===== src/rtl/dp_pkg.sv =====
// Shared types for the parametrised datapath.
// Opcode, shift, writeback-source and sequencer encodings plus status bit positions.
package dp_pkg;

    typedef enum logic [1:0] {
        ALU_ADD = 2'b00,
        ALU_SUB = 2'b01,
        ALU_AND = 2'b10,
        ALU_MVN = 2'b11
    } alu_op_e;

    typedef enum logic [1:0] {
        SH_NONE = 2'b00,
        SH_LSL1 = 2'b01,
        SH_LSR1 = 2'b10,
        SH_ASR1 = 2'b11
    } shift_e;

    typedef enum logic [1:0] {
        VS_C     = 2'b00,
        VS_PC    = 2'b01,
        VS_IMM8  = 2'b10,
        VS_MDATA = 2'b11
    } vsel_e;

    typedef enum logic [2:0] {
        S_IDLE = 3'd0,
        S_LDA  = 3'd1,
        S_LDB  = 3'd2,
        S_EXEC = 3'd3,
        S_WB   = 3'd4
    } state_e;

    localparam int ST_Z = 0;
    localparam int ST_N = 1;
    localparam int ST_V = 2;

endpackage


===== src/rtl/dp_regfile.sv =====
// Register file: one synchronous write port, one asynchronous read port.
// Synchronous reset clears every entry.
module dp_regfile #(
    parameter  int WIDTH = 16,
    parameter  int NREGS = 8,
    localparam int RW    = $clog2(NREGS)
) (
    input  logic             clk,
    input  logic             reset,
    input  logic             we,
    input  logic [RW-1:0]    waddr,
    input  logic [WIDTH-1:0] wdata,
    input  logic [RW-1:0]    raddr,
    output logic [WIDTH-1:0] rdata
);

    logic [WIDTH-1:0] mem [NREGS];

    // Write port; reset wipes all entries so no stale data survives.
    always_ff @(posedge clk) begin
        if (reset) begin
            for (int i = 0; i < NREGS; i++) begin
                mem[i] <= '0;
            end
        end else if (we) begin
            mem[waddr] <= wdata;
        end
    end

    assign rdata = mem[raddr];

endmodule


===== src/rtl/param_datapath.sv =====
// Parametrised datapath with an internal sequencer: one start runs a
// whole instruction (read A, read B, execute, write back).
module param_datapath
    import dp_pkg::*;
#(
    parameter  int WIDTH = 16,
    parameter  int NREGS = 8,
    parameter  int PC_W  = 8,
    localparam int RW    = $clog2(NREGS)
) (
    input  logic             clk,
    input  logic             reset,
    input  logic             start,
    input  logic [RW-1:0]    rn,
    input  logic [RW-1:0]    rm,
    input  logic [RW-1:0]    rd,
    input  logic [1:0]       alu_op,
    input  logic [1:0]       shift,
    input  logic             asel,
    input  logic             bsel,
    input  logic [1:0]       vsel,
    input  logic             wb_en,
    input  logic             ld_st,
    input  logic [WIDTH-1:0] sximm5,
    input  logic [WIDTH-1:0] sximm8,
    input  logic [WIDTH-1:0] mdata,
    input  logic [PC_W-1:0]  pc,
    output logic             busy,
    output logic             done,
    output logic [WIDTH-1:0] datapath_out,
    output logic [WIDTH-1:0] a_out,
    output logic [WIDTH-1:0] b_out,
    output logic [2:0]       status
);

    localparam int M = WIDTH - 1;

    state_e           state;
    logic [RW-1:0]    rn_q, rm_q, rd_q;
    alu_op_e          op_q;
    shift_e           sh_q;
    vsel_e            vs_q;
    logic             asel_q, bsel_q, wb_q, ls_q;
    logic [WIDTH-1:0] a_reg, b_reg, c_reg;
    logic [2:0]       st_reg;

    logic [RW-1:0]    raddr;
    logic [WIDTH-1:0] rdata, wdata;
    logic [WIDTH-1:0] sout, ain, bin, sum, diff, res;
    logic             ovf, we;

    assign raddr = (state == S_LDA) ? rn_q : rm_q;
    assign we    = (state == S_WB);

    dp_regfile #(
        .WIDTH (WIDTH),
        .NREGS (NREGS)
    ) u_rf (
        .clk   (clk),
        .reset (reset),
        .we    (we),
        .waddr (rd_q),
        .wdata (wdata),
        .raddr (raddr),
        .rdata (rdata)
    );

    // Shifter on the B register path.
    always_comb begin
        sout = b_reg;
        unique case (sh_q)
            SH_NONE: sout = b_reg;
            SH_LSL1: sout = {b_reg[M-1:0], 1'b0};
            SH_LSR1: sout = {1'b0, b_reg[M:1]};
            SH_ASR1: sout = {b_reg[M], b_reg[M:1]};
        endcase
    end

    assign ain  = asel_q ? '0 : a_reg;
    assign bin  = bsel_q ? sximm5 : sout;
    assign sum  = ain + bin;
    assign diff = ain - bin;

    // ALU result and signed overflow; logic ops never overflow.
    always_comb begin
        res = sum;
        ovf = 1'b0;
        unique case (op_q)
            ALU_ADD: begin
                res = sum;
                ovf = (ain[M] == bin[M]) && (sum[M] != ain[M]);
            end
            ALU_SUB: begin
                res = diff;
                ovf = (ain[M] != bin[M]) && (diff[M] != ain[M]);
            end
            ALU_AND: res = ain & bin;
            ALU_MVN: res = ~bin;
        endcase
    end

    // Writeback source; immediates and memory data are taken live.
    always_comb begin
        wdata = c_reg;
        unique case (vs_q)
            VS_C:     wdata = c_reg;
            VS_PC:    wdata = WIDTH'(pc);
            VS_IMM8:  wdata = sximm8;
            VS_MDATA: wdata = mdata;
        endcase
    end

    // Sequencer: latches the instruction and steps through the pipeline.
    always_ff @(posedge clk) begin
        if (reset) begin
            state  <= S_IDLE;
            busy   <= 1'b0;
            done   <= 1'b0;
            a_reg  <= '0;
            b_reg  <= '0;
            c_reg  <= '0;
            st_reg <= '0;
            rn_q   <= '0;
            rm_q   <= '0;
            rd_q   <= '0;
            op_q   <= ALU_ADD;
            sh_q   <= SH_NONE;
            vs_q   <= VS_C;
            asel_q <= 1'b0;
            bsel_q <= 1'b0;
            wb_q   <= 1'b0;
            ls_q   <= 1'b0;
        end else begin
            done <= 1'b0;
            unique case (state)
                S_IDLE: begin
                    if (start) begin
                        rn_q   <= rn;
                        rm_q   <= rm;
                        rd_q   <= rd;
                        op_q   <= alu_op_e'(alu_op);
                        sh_q   <= shift_e'(shift);
                        vs_q   <= vsel_e'(vsel);
                        asel_q <= asel;
                        bsel_q <= bsel;
                        wb_q   <= wb_en;
                        ls_q   <= ld_st;
                        if (vsel_e'(vsel) != VS_C) begin
                            if (wb_en) begin
                                state <= S_WB;
                                busy  <= 1'b1;
                            end else begin
                                done  <= 1'b1;
                            end
                        end else begin
                            state <= S_LDA;
                            busy  <= 1'b1;
                        end
                    end
                end
                S_LDA: begin
                    a_reg <= rdata;
                    state <= S_LDB;
                end
                S_LDB: begin
                    b_reg <= rdata;
                    state <= S_EXEC;
                end
                S_EXEC: begin
                    c_reg <= res;
                    if (ls_q) begin
                        st_reg[ST_V] <= ovf;
                        st_reg[ST_N] <= res[M];
                        st_reg[ST_Z] <= (res == '0);
                    end
                    if (wb_q) begin
                        state <= S_WB;
                    end else begin
                        state <= S_IDLE;
                        busy  <= 1'b0;
                        done  <= 1'b1;
                    end
                end
                S_WB: begin
                    state <= S_IDLE;
                    busy  <= 1'b0;
                    done  <= 1'b1;
                end
                default: begin
                    state <= S_IDLE;
                    busy  <= 1'b0;
                end
            endcase
        end
    end

    assign datapath_out = c_reg;
    assign a_out        = a_reg;
    assign b_out        = b_reg;
    assign status       = st_reg;

endmodule

===== config.mk =====
export PLATFORM = ihp-sg13g2
export DESIGN_NAME = param_datapath
export DESIGN_NICKNAME = d
export VERILOG_FILES = /design/src/rtl/dp_pkg.sv /design/src/rtl/dp_regfile.sv /design/src/rtl/param_datapath.sv
export SDC_FILE = /design/constraint.sdc
export NUM_CORES = 1
export LEC_CHECK = 0
export BUFFER_PORTS_ARGS = -buffer_cell sg13g2_buf_2
export CAP_MARGIN = 20
export CORE_MARGIN = 20
export CORE_UTILIZATION = 55
export DETAILED_ROUTE_END_ITERATION = 6
export PLACE_DENSITY_LB_ADDON = 0.1
export SLEW_MARGIN = 10
export SYNTH_ARGS = -nofsm -noshare
export SYNTH_HDL_FRONTEND = slang
export SYNTH_SLANG_ARGS = --single-unit

===== constraint.sdc =====
create_clock -name clk -period 2.26 [get_ports clk]
set_input_delay 0.452 -clock clk [delete_from_list [all_inputs] [get_ports clk]]
set_output_delay 0.452 -clock clk [all_outputs]
set_load 0.01 [all_outputs]

==> results of run 1 <==
worst min-delay path, stage by stage (launching register included):
cell             delay, ns
sg13g2_dfrbpq_1       0.17
sg13g2_nand3_1        0.04
sg13g2_o21ai_1        0.04
layout make-up:
class	count	area (um2)
clock buffer	34	1430
sequential	203	9950
tie	203	1470
multi-input combinational	1203	12700
inverter	30	176
timing repair buffer	510	4170
fill	2148	12600
worst max path at each step:
stage | startpoint | end | slack, ns
after floorplan | sximm5[2] | status[0]$_SDFFE_PP0P_ | -0.11
after global placement | sximm5[3] | status[0]$_SDFFE_PP0P_ | -0.20
after detailed placement | sximm5[0] | status[0]$_SDFFE_PP0P_ | -0.26
after CTS | bsel_q$_SDFFE_PP0P_ | datapath_out[15]$_SDFFE_PP0P_ | -0.12
after global routing | bsel_q$_SDFFE_PP0P_ | status[0]$_SDFFE_PP0P_ | -0.34
final | bsel_q$_SDFFE_PP0P_ | status[0]$_SDFFE_PP0P_ | -0.18
routing by layer:
| metal | vias to the layer above | share of wire [%] | GRT usage [%] |
|---|---|---|---|
| Metal1 | 6684 | - | - |
| Metal2 | 6042 | 54 | 31.2 |
| Metal3 | 475 | 41 | 17.6 |
| Metal4 | 4 | 5.0 | 0.0213 |
| Metal5 | - | 0.027 | 0 |
registers in the layout, indices dropped and copies added, names as in the netlist, 2 cells and up:
name,flops
status,3
rn_q,3
b_out,16
vs_q,2
op_q,2
state,3
u_rf.mem,128
rm_q,3
sh_q,2
a_out,16
datapath_out,16
rd_q,3
cells in the mapped netlist, types with 6 or more instances:
library cell,count
sg13g2_mux4_1,40
sg13g2_buf_1,128
sg13g2_mux2_1,73
sg13g2_a21o_1,24
sg13g2_and2_1,23
sg13g2_nor2b_1,52
sg13g2_nand3b_1,6
sg13g2_buf_4,8
sg13g2_nand2_1,255
sg13g2_nand2b_1,49
sg13g2_dfrbpq_1,203
sg13g2_nand3_1,67
sg13g2_xnor2_1,10
sg13g2_or2_1,9
sg13g2_and3_1,9
sg13g2_nor3_1,72
sg13g2_inv_1,30
sg13g2_buf_2,18
sg13g2_a22oi_1,20
sg13g2_nor2_1,145
sg13g2_a21oi_1,100
sg13g2_nand4_1,9
sg13g2_a221oi_1,21
sg13g2_nor4_1,14
sg13g2_o21ai_1,181
logic make-up (layout without fill, tap and decap cells):
logic type | Yosys count | after routing | synth area share (%)
simple gates | 730 | 730 | 25.4
compound gates | 347 | 347 | 14.2
flops | 203 | 203 | 41.5
buf+inv | 188 | 574 | 6.21
mux | 114 | 114 | 12.0
xor+xnor | 12 | 12 | 0.727
other cells | 1 | 203 | 0.0303
metrics by stage:
stage	TNS (ns)	hold slack [ns]	total power, W	worst slack [ns]
6_report	-1.09	0.287	0.00943	-0.178
5_1_grt	-2.79	0.301	0.00968	-0.341
4_1_cts	-0.636	0.288	0.00937	-0.119
3_5_place_dp	-1.92	0.280	0.00629	-0.263
3_3_place_gp	-1.33	0.276	0.00627	-0.196
2_1_floorplan	-0.235	0.266	0.00590	-0.108
timing repair:
action / in CTS / in global routing
pin swaps: 39 / 29
hold endpoints to repair: 0 / 0
gates cloned: 0 / 0
setup endpoints to repair: 11 / 13
setup buffers: 24 / 16
resized for setup: 33 / 24
cell usage in the layout, fill, tap and decap left out, drive strengths merged, types with 15 or more instances in the layout:
| master | instances |
|---|---|
| nor2b | 54 |
| mux4 | 40 |
| nor3 | 73 |
| tiehi | 203 |
| nand3 | 67 |
| nor2 | 147 |
| nor4 | 15 |
| a221oi | 21 |
| nand2 | 256 |
| inv | 30 |
| a21o | 25 |
| mux2 | 74 |
| o21ai | 181 |
| a22oi | 20 |
| and2 | 23 |
| buf | 544 |
| nand2b | 49 |
| a21oi | 100 |
| dfrbpq | 203 |
report_power, final:
part	switching [W]	internal [W]
Combinational	0.000746	0.000641
Sequential	0.0000352	0.00494
Clock	0.00105	0.00201
Total	0.00183	0.00759
==> flow_summary.ini, run 1 <==
[status]
outcome = finished with violations
failed_checks = negative setup slack

[global_routing]
grt_usage_pct = 11.8
largest_net_degree_at_the_start_of_global_routing = 9
grt_pass1_wl_um = 87000
antenna_found_initial = 0
grt-ovfl-total = 0
via_count_of_the_first_global_routing_pass = 12800

[hold_path]
min-delay-start = u_rf.mem[7][11]$_SDFFCE_PN0P_
min_path_type = reg2reg
hold-path-endpoint = u_rf.mem[7][11]$_SDFFCE_PN0P_
worstHoldPathCells = 2

[timing]
hold_viol = 0
slew_hr_pct = 80.6
rsz0062_at_grt = true
final.setup_skew_ns = 0.0100
max_slew.worst_pin.slew_ns = 0.486
post-route-worst-setup-slack_ns = -0.178
setup-violations-final = 9
final_period_minus_worst_setup_slack_ns = 2.44
final_max_slew_viol_count = 0
period_share_pct = 108
max_clk_rate_mhz = 410
fanout_violations = 0

[die]
fp.coreArea_um2 = 42500
number_of_well_taps = 0
boundaryPins = 131
start_util_pct = 56.3
num_rows = 54
fp.dieH_um = 249
die_area_um2 = 61900
die_w_um = 249

[cells_and_area]
utilization_pct = 70.3
area.growth.synth_to_final_pct = 24.7
layoutNonFillerInstCount = 2183
n_antenna_cell = 0
drive_gt1_share_pct = 12.0
finish.instance_area_um2 = 29900
nets = 2260

[placement]
dpl-instance-area_um2 = 27900
hpwlAfterDp_um = 45100
place.detailed.instances = 2111
finalWeightedCongestion = 0.517
numPortBuffers = 130

[run]
maxCapViolCount = 0

[critical_path]
path_cells = buf_1 > nor2_2 > buf_1 > nand3_1 > nand2_2 > a221oi_1 > o21ai_1 > buf_2 > buf_2 > nand2_2 > a221oi_1 > xnor2_1 > mux2_1 > nand4_1 > nor4_2 > nand3_1 > o21ai_1
timing.critical_path.required_ns = 2.42
critical_path.max_stage_delay_ns = 0.21
cpLargestDelayFamily = simple AND/OR/NAND/NOR gates
timing.critical_path.arrival_ns = 2.60
critical_path_buf_inv_count = 4
reg2reg_depth = 17
worstSetupStartpointType = register
critPathMaxFanout = 6
critical_path.reg2reg.endpoint = status[0]$_SDFFE_PP0P_
reg2reg_setup_slack_ns = -0.18
worstReg2RegStart = bsel_q$_SDFFE_PP0P_
worstSetupEndpointType = register
criticalPathCategory = reg2reg
crit_path_top_delay_cell = sg13g2_dfrbpq_2
crit_cells = 17

[drt]
routed_wl_um = 56500
initialDrtViolationCount = 924
route.vias.total = 13200
route.detailed.vias_per_inst = 6.05
route.metal3.wl_um = 23400
detail-route-antenna-nets = 0
wl_metal2_um = 30300
remaining_drc_errors = 0
dr.pass1.iters = 5
metal4_length_um = 2820
wl_per_cell_um = 25.9

[clocking]
tritoncts.num_buffers = 31
clkLatencyLatePin_ns = 0.30
tritoncts = done
holdBufCountCts = 0
max-clock-path-buffers = 3
cts.clk_slew.worst_paths_ns = 0.03
cts_num_sinks = 203
htree_levels = 2
root_buffer = sg13g2_buf_8

[power_and_ir_drop]
power_per_cell_area_nw_per_um2 = 316
vdd_ir_drop_max_mv = 4.20
power.static_leakage_nw = 937

[synth]
synthesis.area_per_instance_um2 = 15.0
post_synth_instance_area_um2 = 24000
postSynthRegisterBits = 203
synthTopCellsByArea = sg13g2_dfrbpq_1, sg13g2_nand2_1, sg13g2_o21ai_1, sg13g2_mux4_1, sg13g2_mux2_1
synth-warning-count = 1
synth.top_cell.area_share_pct = 41.5
synth_cells = 1595
synth_cell_type_count = 41
seq_area_frac_synth_pct = 41.5
dominantRegCellSynth = sg13g2_dfrbpq_1
yosys.area.top_type = sg13g2_dfrbpq_1
No activity file was read; power rests on OpenSTA's default activity.
==> run 2: changes to the inputs <==
--- a/config.mk
+++ b/config.mk
@@ -7,10 +7,10 @@
 export LEC_CHECK = 0
 export BUFFER_PORTS_ARGS = -buffer_cell sg13g2_buf_2
 export CAP_MARGIN = 20
-export CORE_MARGIN = 20
 export CORE_UTILIZATION = 55
 export DETAILED_ROUTE_END_ITERATION = 6
 export PLACE_DENSITY_LB_ADDON = 0.1
+export RECOVER_POWER = 50
 export SLEW_MARGIN = 10
 export SYNTH_ARGS = -nofsm -noshare
 export SYNTH_HDL_FRONTEND = slang
==> flow_summary.ini, run 2 (synthesis gave the netlist of run 1 again) <==
[cells_and_area]
finish.instance_area_um2 = 29700
nets = 2249
max_reg_flops = 128
area.growth.synth_to_final_pct = 24.0
layout.cells.most_common = sg13g2_buf_1
commonest_cells_after_routing_fill_and_taps_aside = sg13g2_buf_1, sg13g2_nand2_1, sg13g2_tiehi
drive_gt1_share_pct = 9.39
fill_cells = 2141
top_register = u_rf.mem
n_antenna_cell = 0

[critical_path]
timing.critical_path.arrival_ns = 2.59
critical_path.reg2reg.endpoint = status[0]$_SDFFE_PP0P_
reg2reg_setup_slack_ns = -0.16
worstSetupEndpointType = register
critPathMaxFanout = 5
worstSetupStartpoint = sh_q[1]$_SDFFE_PP0P_
worstSetupStartpointType = register
reg2reg_depth = 19
worstReg2RegStart = sh_q[1]$_SDFFE_PP0P_
timing.critical_path.required_ns = 2.43
criticalPathCategory = reg2reg

[timing]
final.setup_skew_ns = 0.00811
period_share_pct = 107
max_clk_rate_mhz = 413
setup-violations-final = 8
max_slew.worst_pin.slew_ns = 0.486
final_max_slew_viol_count = 0
post-route-worst-setup-slack_ns = -0.163
slew_hr_pct = 80.6
final_period_minus_worst_setup_slack_ns = 2.42
fanout_violations = 0
rsz0062_at_grt = true
setup_total_negative_slack_ns = -0.821
hold_viol = 0

[die]
number_of_well_taps = 0
die_area_um2 = 59400
num_rows = 54
start_util_pct = 56.3
fp.dieH_um = 244
boundaryPins = 131
die_w_um = 244
fp.coreArea_um2 = 42500

[status]
outcome = finished with violations
failed_checks = negative setup slack

[power_and_ir_drop]
power_per_cell_area_nw_per_um2 = 317
design_power_total_w = 0.00941
power.static_leakage_nw = 947
vdd_ir_drop_max_mv = 11.9

[clocking]
cts.clk_slew.worst_paths_ns = 0.03
cts_num_sinks = 203
holdBufCountCts = 0
tritoncts.num_buffers = 31
tritoncts = done
max-clock-path-buffers = 3
htree_levels = 2
clkLatencyLatePin_ns = 0.30
root_buffer = sg13g2_buf_8

[drt]
detail-route-antenna-nets = 0
route.vias.total = 13000
routed_wl_um = 55300
wl_per_cell_um = 25.4
remaining_drc_errors = 0
dr.pass1.iters = 5
initialDrtViolationCount = 896
route.detailed.vias_per_inst = 5.98

[global_routing]
via_count_of_the_first_global_routing_pass = 12900
grt-ovfl-total = 0
grt_usage_pct = 12.1
largest_net_degree_at_the_start_of_global_routing = 9
grt_pass1_wl_um = 85700
antenna_found_initial = 0

[placement]
finalWeightedCongestion = 0.506
hpwlAfterDp_um = 44000
dpl-instance-area_um2 = 27900
placement.setup.worst_slack_ns = -0.300
numPortBuffers = 130

[hold_path]
worstHoldPathCells = 2
min-delay-start = u_rf.mem[3][12]$_SDFFCE_PN0P_
hold-path-endpoint = u_rf.mem[3][12]$_SDFFCE_PN0P_
min_path_type = reg2reg

[run]
maxCapViolCount = 0
==> run 2: cell types whose count changed in the layout (fill, tap and decap cells not counted), moves of 2 or more <==
cell,previous run,this run
sg13g2_buf_2,173,115
sg13g2_nor3_2,6,4
sg13g2_nor3_1,67,69
sg13g2_buf_1,324,370
sg13g2_nand2b_2,0,2
sg13g2_nand2b_1,49,47
sg13g2_buf_8,12,10
sg13g2_buf_4,6,8
==> run 2: what timing repair did <==
item / CTS / global route
hold endpoints to repair: 0 / 0
setup endpoints to repair: 10 / 13
setup buffers: 23 / 18
gates resized for setup: 23 / 26
pin swaps: 22 / 38
==> run 2: worst max-delay path, stage by stage (launching register included) <==
cell	delay, ns
sg13g2_dfrbpq_2	0.19
sg13g2_buf_8	0.08
sg13g2_nor2_2	0.08
sg13g2_buf_8	0.10
sg13g2_and3_1	0.19
sg13g2_o21ai_1	0.12
sg13g2_buf_1	0.10
sg13g2_o21ai_1	0.07
sg13g2_and4_1	0.19
sg13g2_a221oi_1	0.07
sg13g2_buf_2	0.11
sg13g2_a21o_2	0.15
sg13g2_buf_1	0.07
sg13g2_a22oi_1	0.11
sg13g2_a221oi_1	0.07
sg13g2_buf_2	0.12
sg13g2_and4_1	0.09
sg13g2_nor4_2	0.18
sg13g2_nand3_1	0.11
sg13g2_o21ai_1	0.10
==> run 2: worst max-delay path by stage <==
stage | endpoint | slack (ns) | cells past startpoint
after detailed placement | status[0]$_SDFFE_PP0P_ | -0.30 | 16
after global placement | status[0]$_SDFFE_PP0P_ | -0.22 | 15
after global routing | status[2]$_SDFFE_PP0P_ | -0.30 | 19
after floorplan | status[0]$_SDFFE_PP0P_ | -0.11 | 17
final | status[0]$_SDFFE_PP0P_ | -0.16 | 19
after CTS | status[0]$_SDFFE_PP0P_ | -0.13 | 17
==> run 2: cell type report <==
type | instances | area (um2) | area share, %
Sequential cell | 203 | 9950 | 33.5
Timing Repair Buffer | 499 | 4010 | 13.5
Tie cell | 203 | 1470 | 4.96
Clock buffer | 34 | 1430 | 4.83
Inverter | 30 | 176 | 0.592
Multi-Input combinational cell | 1203 | 12700 | 42.6
==> run 2: layer usage <==
| layer | wire length (um) | GRT usage, % |
|---|---|---|
| Metal3 | 23200 | 18.2 |
| Metal2 | 29600 | 31.3 |
| Metal4 | 2430 | 0.169 |
| Metal5 | 33 | 0 |
==> run 2: power by group <==
part	total, W	internal (W)	switching [W]
sequential	0.00497	0.00494	0.0000353
combinational	0.00137	0.000636	0.000736
clock	0.00306	0.00201	0.00105
==> run 2: stage by stage <==
stage / instances / hold slack (ns) / util, %
after floorplan: 1797 / 0.266 / -
after global placement: 2102 / 0.276 / 65.6
after detailed placement: 2102 / 0.281 / 65.6
final: 2172 / 0.288 / 69.9
after CTS: 2159 / 0.289 / 69.6
after global routing: 2172 / 0.288 / 69.9
==> run 3: changes to the inputs <==
--- a/config.mk
+++ b/config.mk
@@ -5,13 +5,14 @@
 export SDC_FILE = /design/constraint.sdc
 export NUM_CORES = 1
 export LEC_CHECK = 0
+export ABC_AREA = 1
 export BUFFER_PORTS_ARGS = -buffer_cell sg13g2_buf_2
 export CAP_MARGIN = 20
-export CORE_UTILIZATION = 55
+export CORE_UTILIZATION = 54
 export DETAILED_ROUTE_END_ITERATION = 6
-export PLACE_DENSITY_LB_ADDON = 0.1
+export PLACE_DENSITY_LB_ADDON = 0.12
 export RECOVER_POWER = 50
-export SLEW_MARGIN = 10
+export SLEW_MARGIN = 5
 export SYNTH_ARGS = -nofsm -noshare
 export SYNTH_HDL_FRONTEND = slang
 export SYNTH_SLANG_ARGS = --single-unit
==> flow_summary.ini, run 3 <==
[synth]
seq_area_frac_synth_pct = 47.9
synth.top_cell.area_share_pct = 47.9
yosys.area.top_type = sg13g2_dfrbpq_1
postSynthRegisterBits = 203
post_synth_instance_area_um2 = 20800
synthesis.area_per_instance_um2 = 13.6
synth_cell_type_count = 31
dominantRegCellSynth = sg13g2_dfrbpq_1
synth_commonest_cells = sg13g2_o21ai_1, sg13g2_nand2_1, sg13g2_inv_1
synth_cells = 1525
yosys.cell_count.top_type = sg13g2_o21ai_1
synthTopCellsByArea = sg13g2_dfrbpq_1, sg13g2_o21ai_1, sg13g2_nand2_1, sg13g2_a21oi_1, sg13g2_inv_1
synth-warning-count = 1

[timing]
max_clk_rate_mhz = 386
final_period_minus_worst_setup_slack_ns = 2.59
slew_hr_pct = 75.0
hold_viol = 0
period_share_pct = 115
max_slew.worst_pin.slew_ns = 0.626
post-route-worst-setup-slack_ns = -0.334
final_max_slew_viol_count = 0
final.setup_skew_ns = 0.00946
setup-violations-final = 8
fanout_violations = 0
rsz0062_at_grt = true

[drt]
route.detailed.vias_per_inst = 5.80
initialDrtViolationCount = 848
remaining_drc_errors = 0
wl_per_cell_um = 25.4
wl_metal2_um = 24800
route.vias.total = 12000
detail-route-antenna-nets = 0
routed_wl_um = 52400
dr.pass1.iters = 5
route.metal3.wl_um = 25000
metal4_length_um = 2620

[critical_path]
worstSetupStartpointType = register
critical_path.max_stage_delay_ns = 0.20
critPathMaxFanout = 4
worstSetupEndpointType = register
worstReg2RegStart = sh_q[1]$_SDFFE_PP0P_
crit_path_top_delay_cell = sg13g2_dfrbpq_2
critical-path-top-cell-by-count = sg13g2_nand2_2
timing.critical_path.required_ns = 2.43
critical_path.reg2reg.endpoint = status[0]$_SDFFE_PP0P_
reg2reg_setup_slack_ns = -0.33
criticalPathCategory = reg2reg
timing.critical_path.arrival_ns = 2.77
reg2reg_depth = 32

[hold_path]
worstHoldPathCells = 2
hold-path-endpoint = rn_q[2]$_SDFFE_PP0P_
min_path_type = reg2reg
min-delay-start = rn_q[2]$_SDFFE_PP0P_

[cells_and_area]
max_reg_flops = 128
top_register = u_rf.mem
commonest_cells_after_routing_fill_and_taps_aside = sg13g2_buf_1, sg13g2_o21ai_1, sg13g2_nand2_1
nets = 2142
n_antenna_cell = 0
drive_gt1_share_pct = 10.1
area.growth.synth_to_final_pct = 26.1
layoutNonFillerInstCount = 2065
utilization_pct = 69.4
layout.cells.most_common = sg13g2_buf_1

[clocking]
cts.clk_slew.worst_paths_ns = 0.03
root_buffer = sg13g2_buf_8
tritoncts.num_buffers = 31
clkLatencyLatePin_ns = 0.30
cts_num_sinks = 203
tritoncts = done
max-clock-path-buffers = 3
htree_levels = 2

[run]
maxCapViolCount = 0

[global_routing]
antenna_found_initial = 0
grt-ovfl-total = 0
largest_net_degree_at_the_start_of_global_routing = 9
grt_pass1_wl_um = 79700
grt_usage_pct = 12.7
via_count_of_the_first_global_routing_pass = 11700

[die]
start_util_pct = 55.0
fp.coreArea_um2 = 37800
die_w_um = 231
fp.dieH_um = 231
boundaryPins = 131
number_of_well_taps = 0
num_rows = 51
die_area_um2 = 53400

[status]
failed_checks = negative setup slack
outcome = finished with violations

[power_and_ir_drop]
vdd_ir_drop_max_mv = 7.63
power.static_leakage_nw = 844
power_per_cell_area_nw_per_um2 = 371

[placement]
finalWeightedCongestion = 0.602
place.detailed.instances = 2009
numPortBuffers = 130
hpwlAfterDp_um = 41600
## run 3: changes by cell type after synthesis, moves of 24 or more
cell and change:
sg13g2_a21oi_1 +68, sg13g2_buf_1 -35, sg13g2_inv_1 +181, sg13g2_mux2_1 -72
sg13g2_mux4_1 -40, sg13g2_nand2_2 +36, sg13g2_nand2b_1 -27, sg13g2_nand3_1 +24
sg13g2_nor2_1 -106, sg13g2_nor2b_1 -26, sg13g2_nor3_1 -59, sg13g2_o21ai_1 +115
## run 3: logic make-up after synthesis
family	Yosys count	share of synthesized area, %
and+or+nand+nor	491	19.4
AOI/OAI and AO/OA	511	22.8
DFF	203	47.9
xor gates and xnor gates	7	0.489
muxes	1	0.0874
buffers and inverters	311	9.24
other	1	0.0349
## run 3: area by class of cell
class	count	area [um2]
clock buffers	34	1430
fillers	1948	11600
inverters	213	1170
multi-input cells	1010	9000
flip-flops and latches	203	9950
tie cells	203	1470
repair buffers	402	3170
## run 3: per-layer routing
metal | track usage, % | up-vias | share of wire [%]
Metal2 | 29.9 | 5472 | 47
Metal1 | - | 6065 | -
Metal5 | 0 | - | 0.16
Metal3 | 21.6 | 436 | 48
Metal4 | 0 | 6 | 5.0
## run 3: power breakdown
group          switching (W)  total, W  internal, W
Sequential         0.0000545   0.00504      0.00499
Clock                0.00107   0.00309      0.00201
Combinational        0.00105   0.00157     0.000528
## run 3: worst max-delay path, delay by kind of cell, from the launching register on
| family | cells | cell delay, ns |
|---|---|---|
| buffers and inverters | 5 | 0.47 |
| flip-flops | 1 | 0.20 |
| AO/OA/AOI/OAI | 3 | 0.26 |
| AND/OR/NAND/NOR | 23 | 1.37 |
| XOR/XNOR | 1 | 0.15 |
## run 3: worst max path at each step
stage	cells past startpoint	start	slack, ns	to
2_1_floorplan	32	sximm5[2]	-0.12	status[1]$_SDFFE_PP0P_
3_3_place_gp	26	sximm5[1]	-0.26	status[1]$_SDFFE_PP0P_
3_5_place_dp	26	sximm5[1]	-0.35	status[1]$_SDFFE_PP0P_
4_1_cts	27	sh_q[1]$_SDFFE_PP0P_	-0.21	status[1]$_SDFFE_PP0P_
5_1_grt	35	sh_q[1]$_SDFFE_PP0P_	-0.50	status[0]$_SDFFE_PP0P_
6_report	32	sh_q[1]$_SDFFE_PP0P_	-0.33	status[0]$_SDFFE_PP0P_
## run 3: through the flow
step / setup slack, ns / power, W / cell area, um2 / hold slack, ns / TNS, ns
6_report: -0.334 / 0.00971 / 26200 / 0.297 / -2.07
5_1_grt: -0.497 / 0.0100 / 26200 / 0.302 / -3.55
4_1_cts: -0.215 / 0.00965 / 26200 / 0.299 / -1.06
3_5_place_dp: -0.355 / 0.00654 / 24500 / 0.288 / -2.05
3_3_place_gp: -0.255 / 0.00651 / 24500 / 0.281 / -1.43
2_1_floorplan: -0.120 / 0.00594 / 22200 / 0.270 / -0.386
## run 3: timing repair
item                       4_1_cts  5_1_grt
gates cloned                     0        0
setup buffers                   16       11
setup endpoints to repair        8       10
hold buffers                     0        0
resized for setup               21       19
pin swaps                       16       25
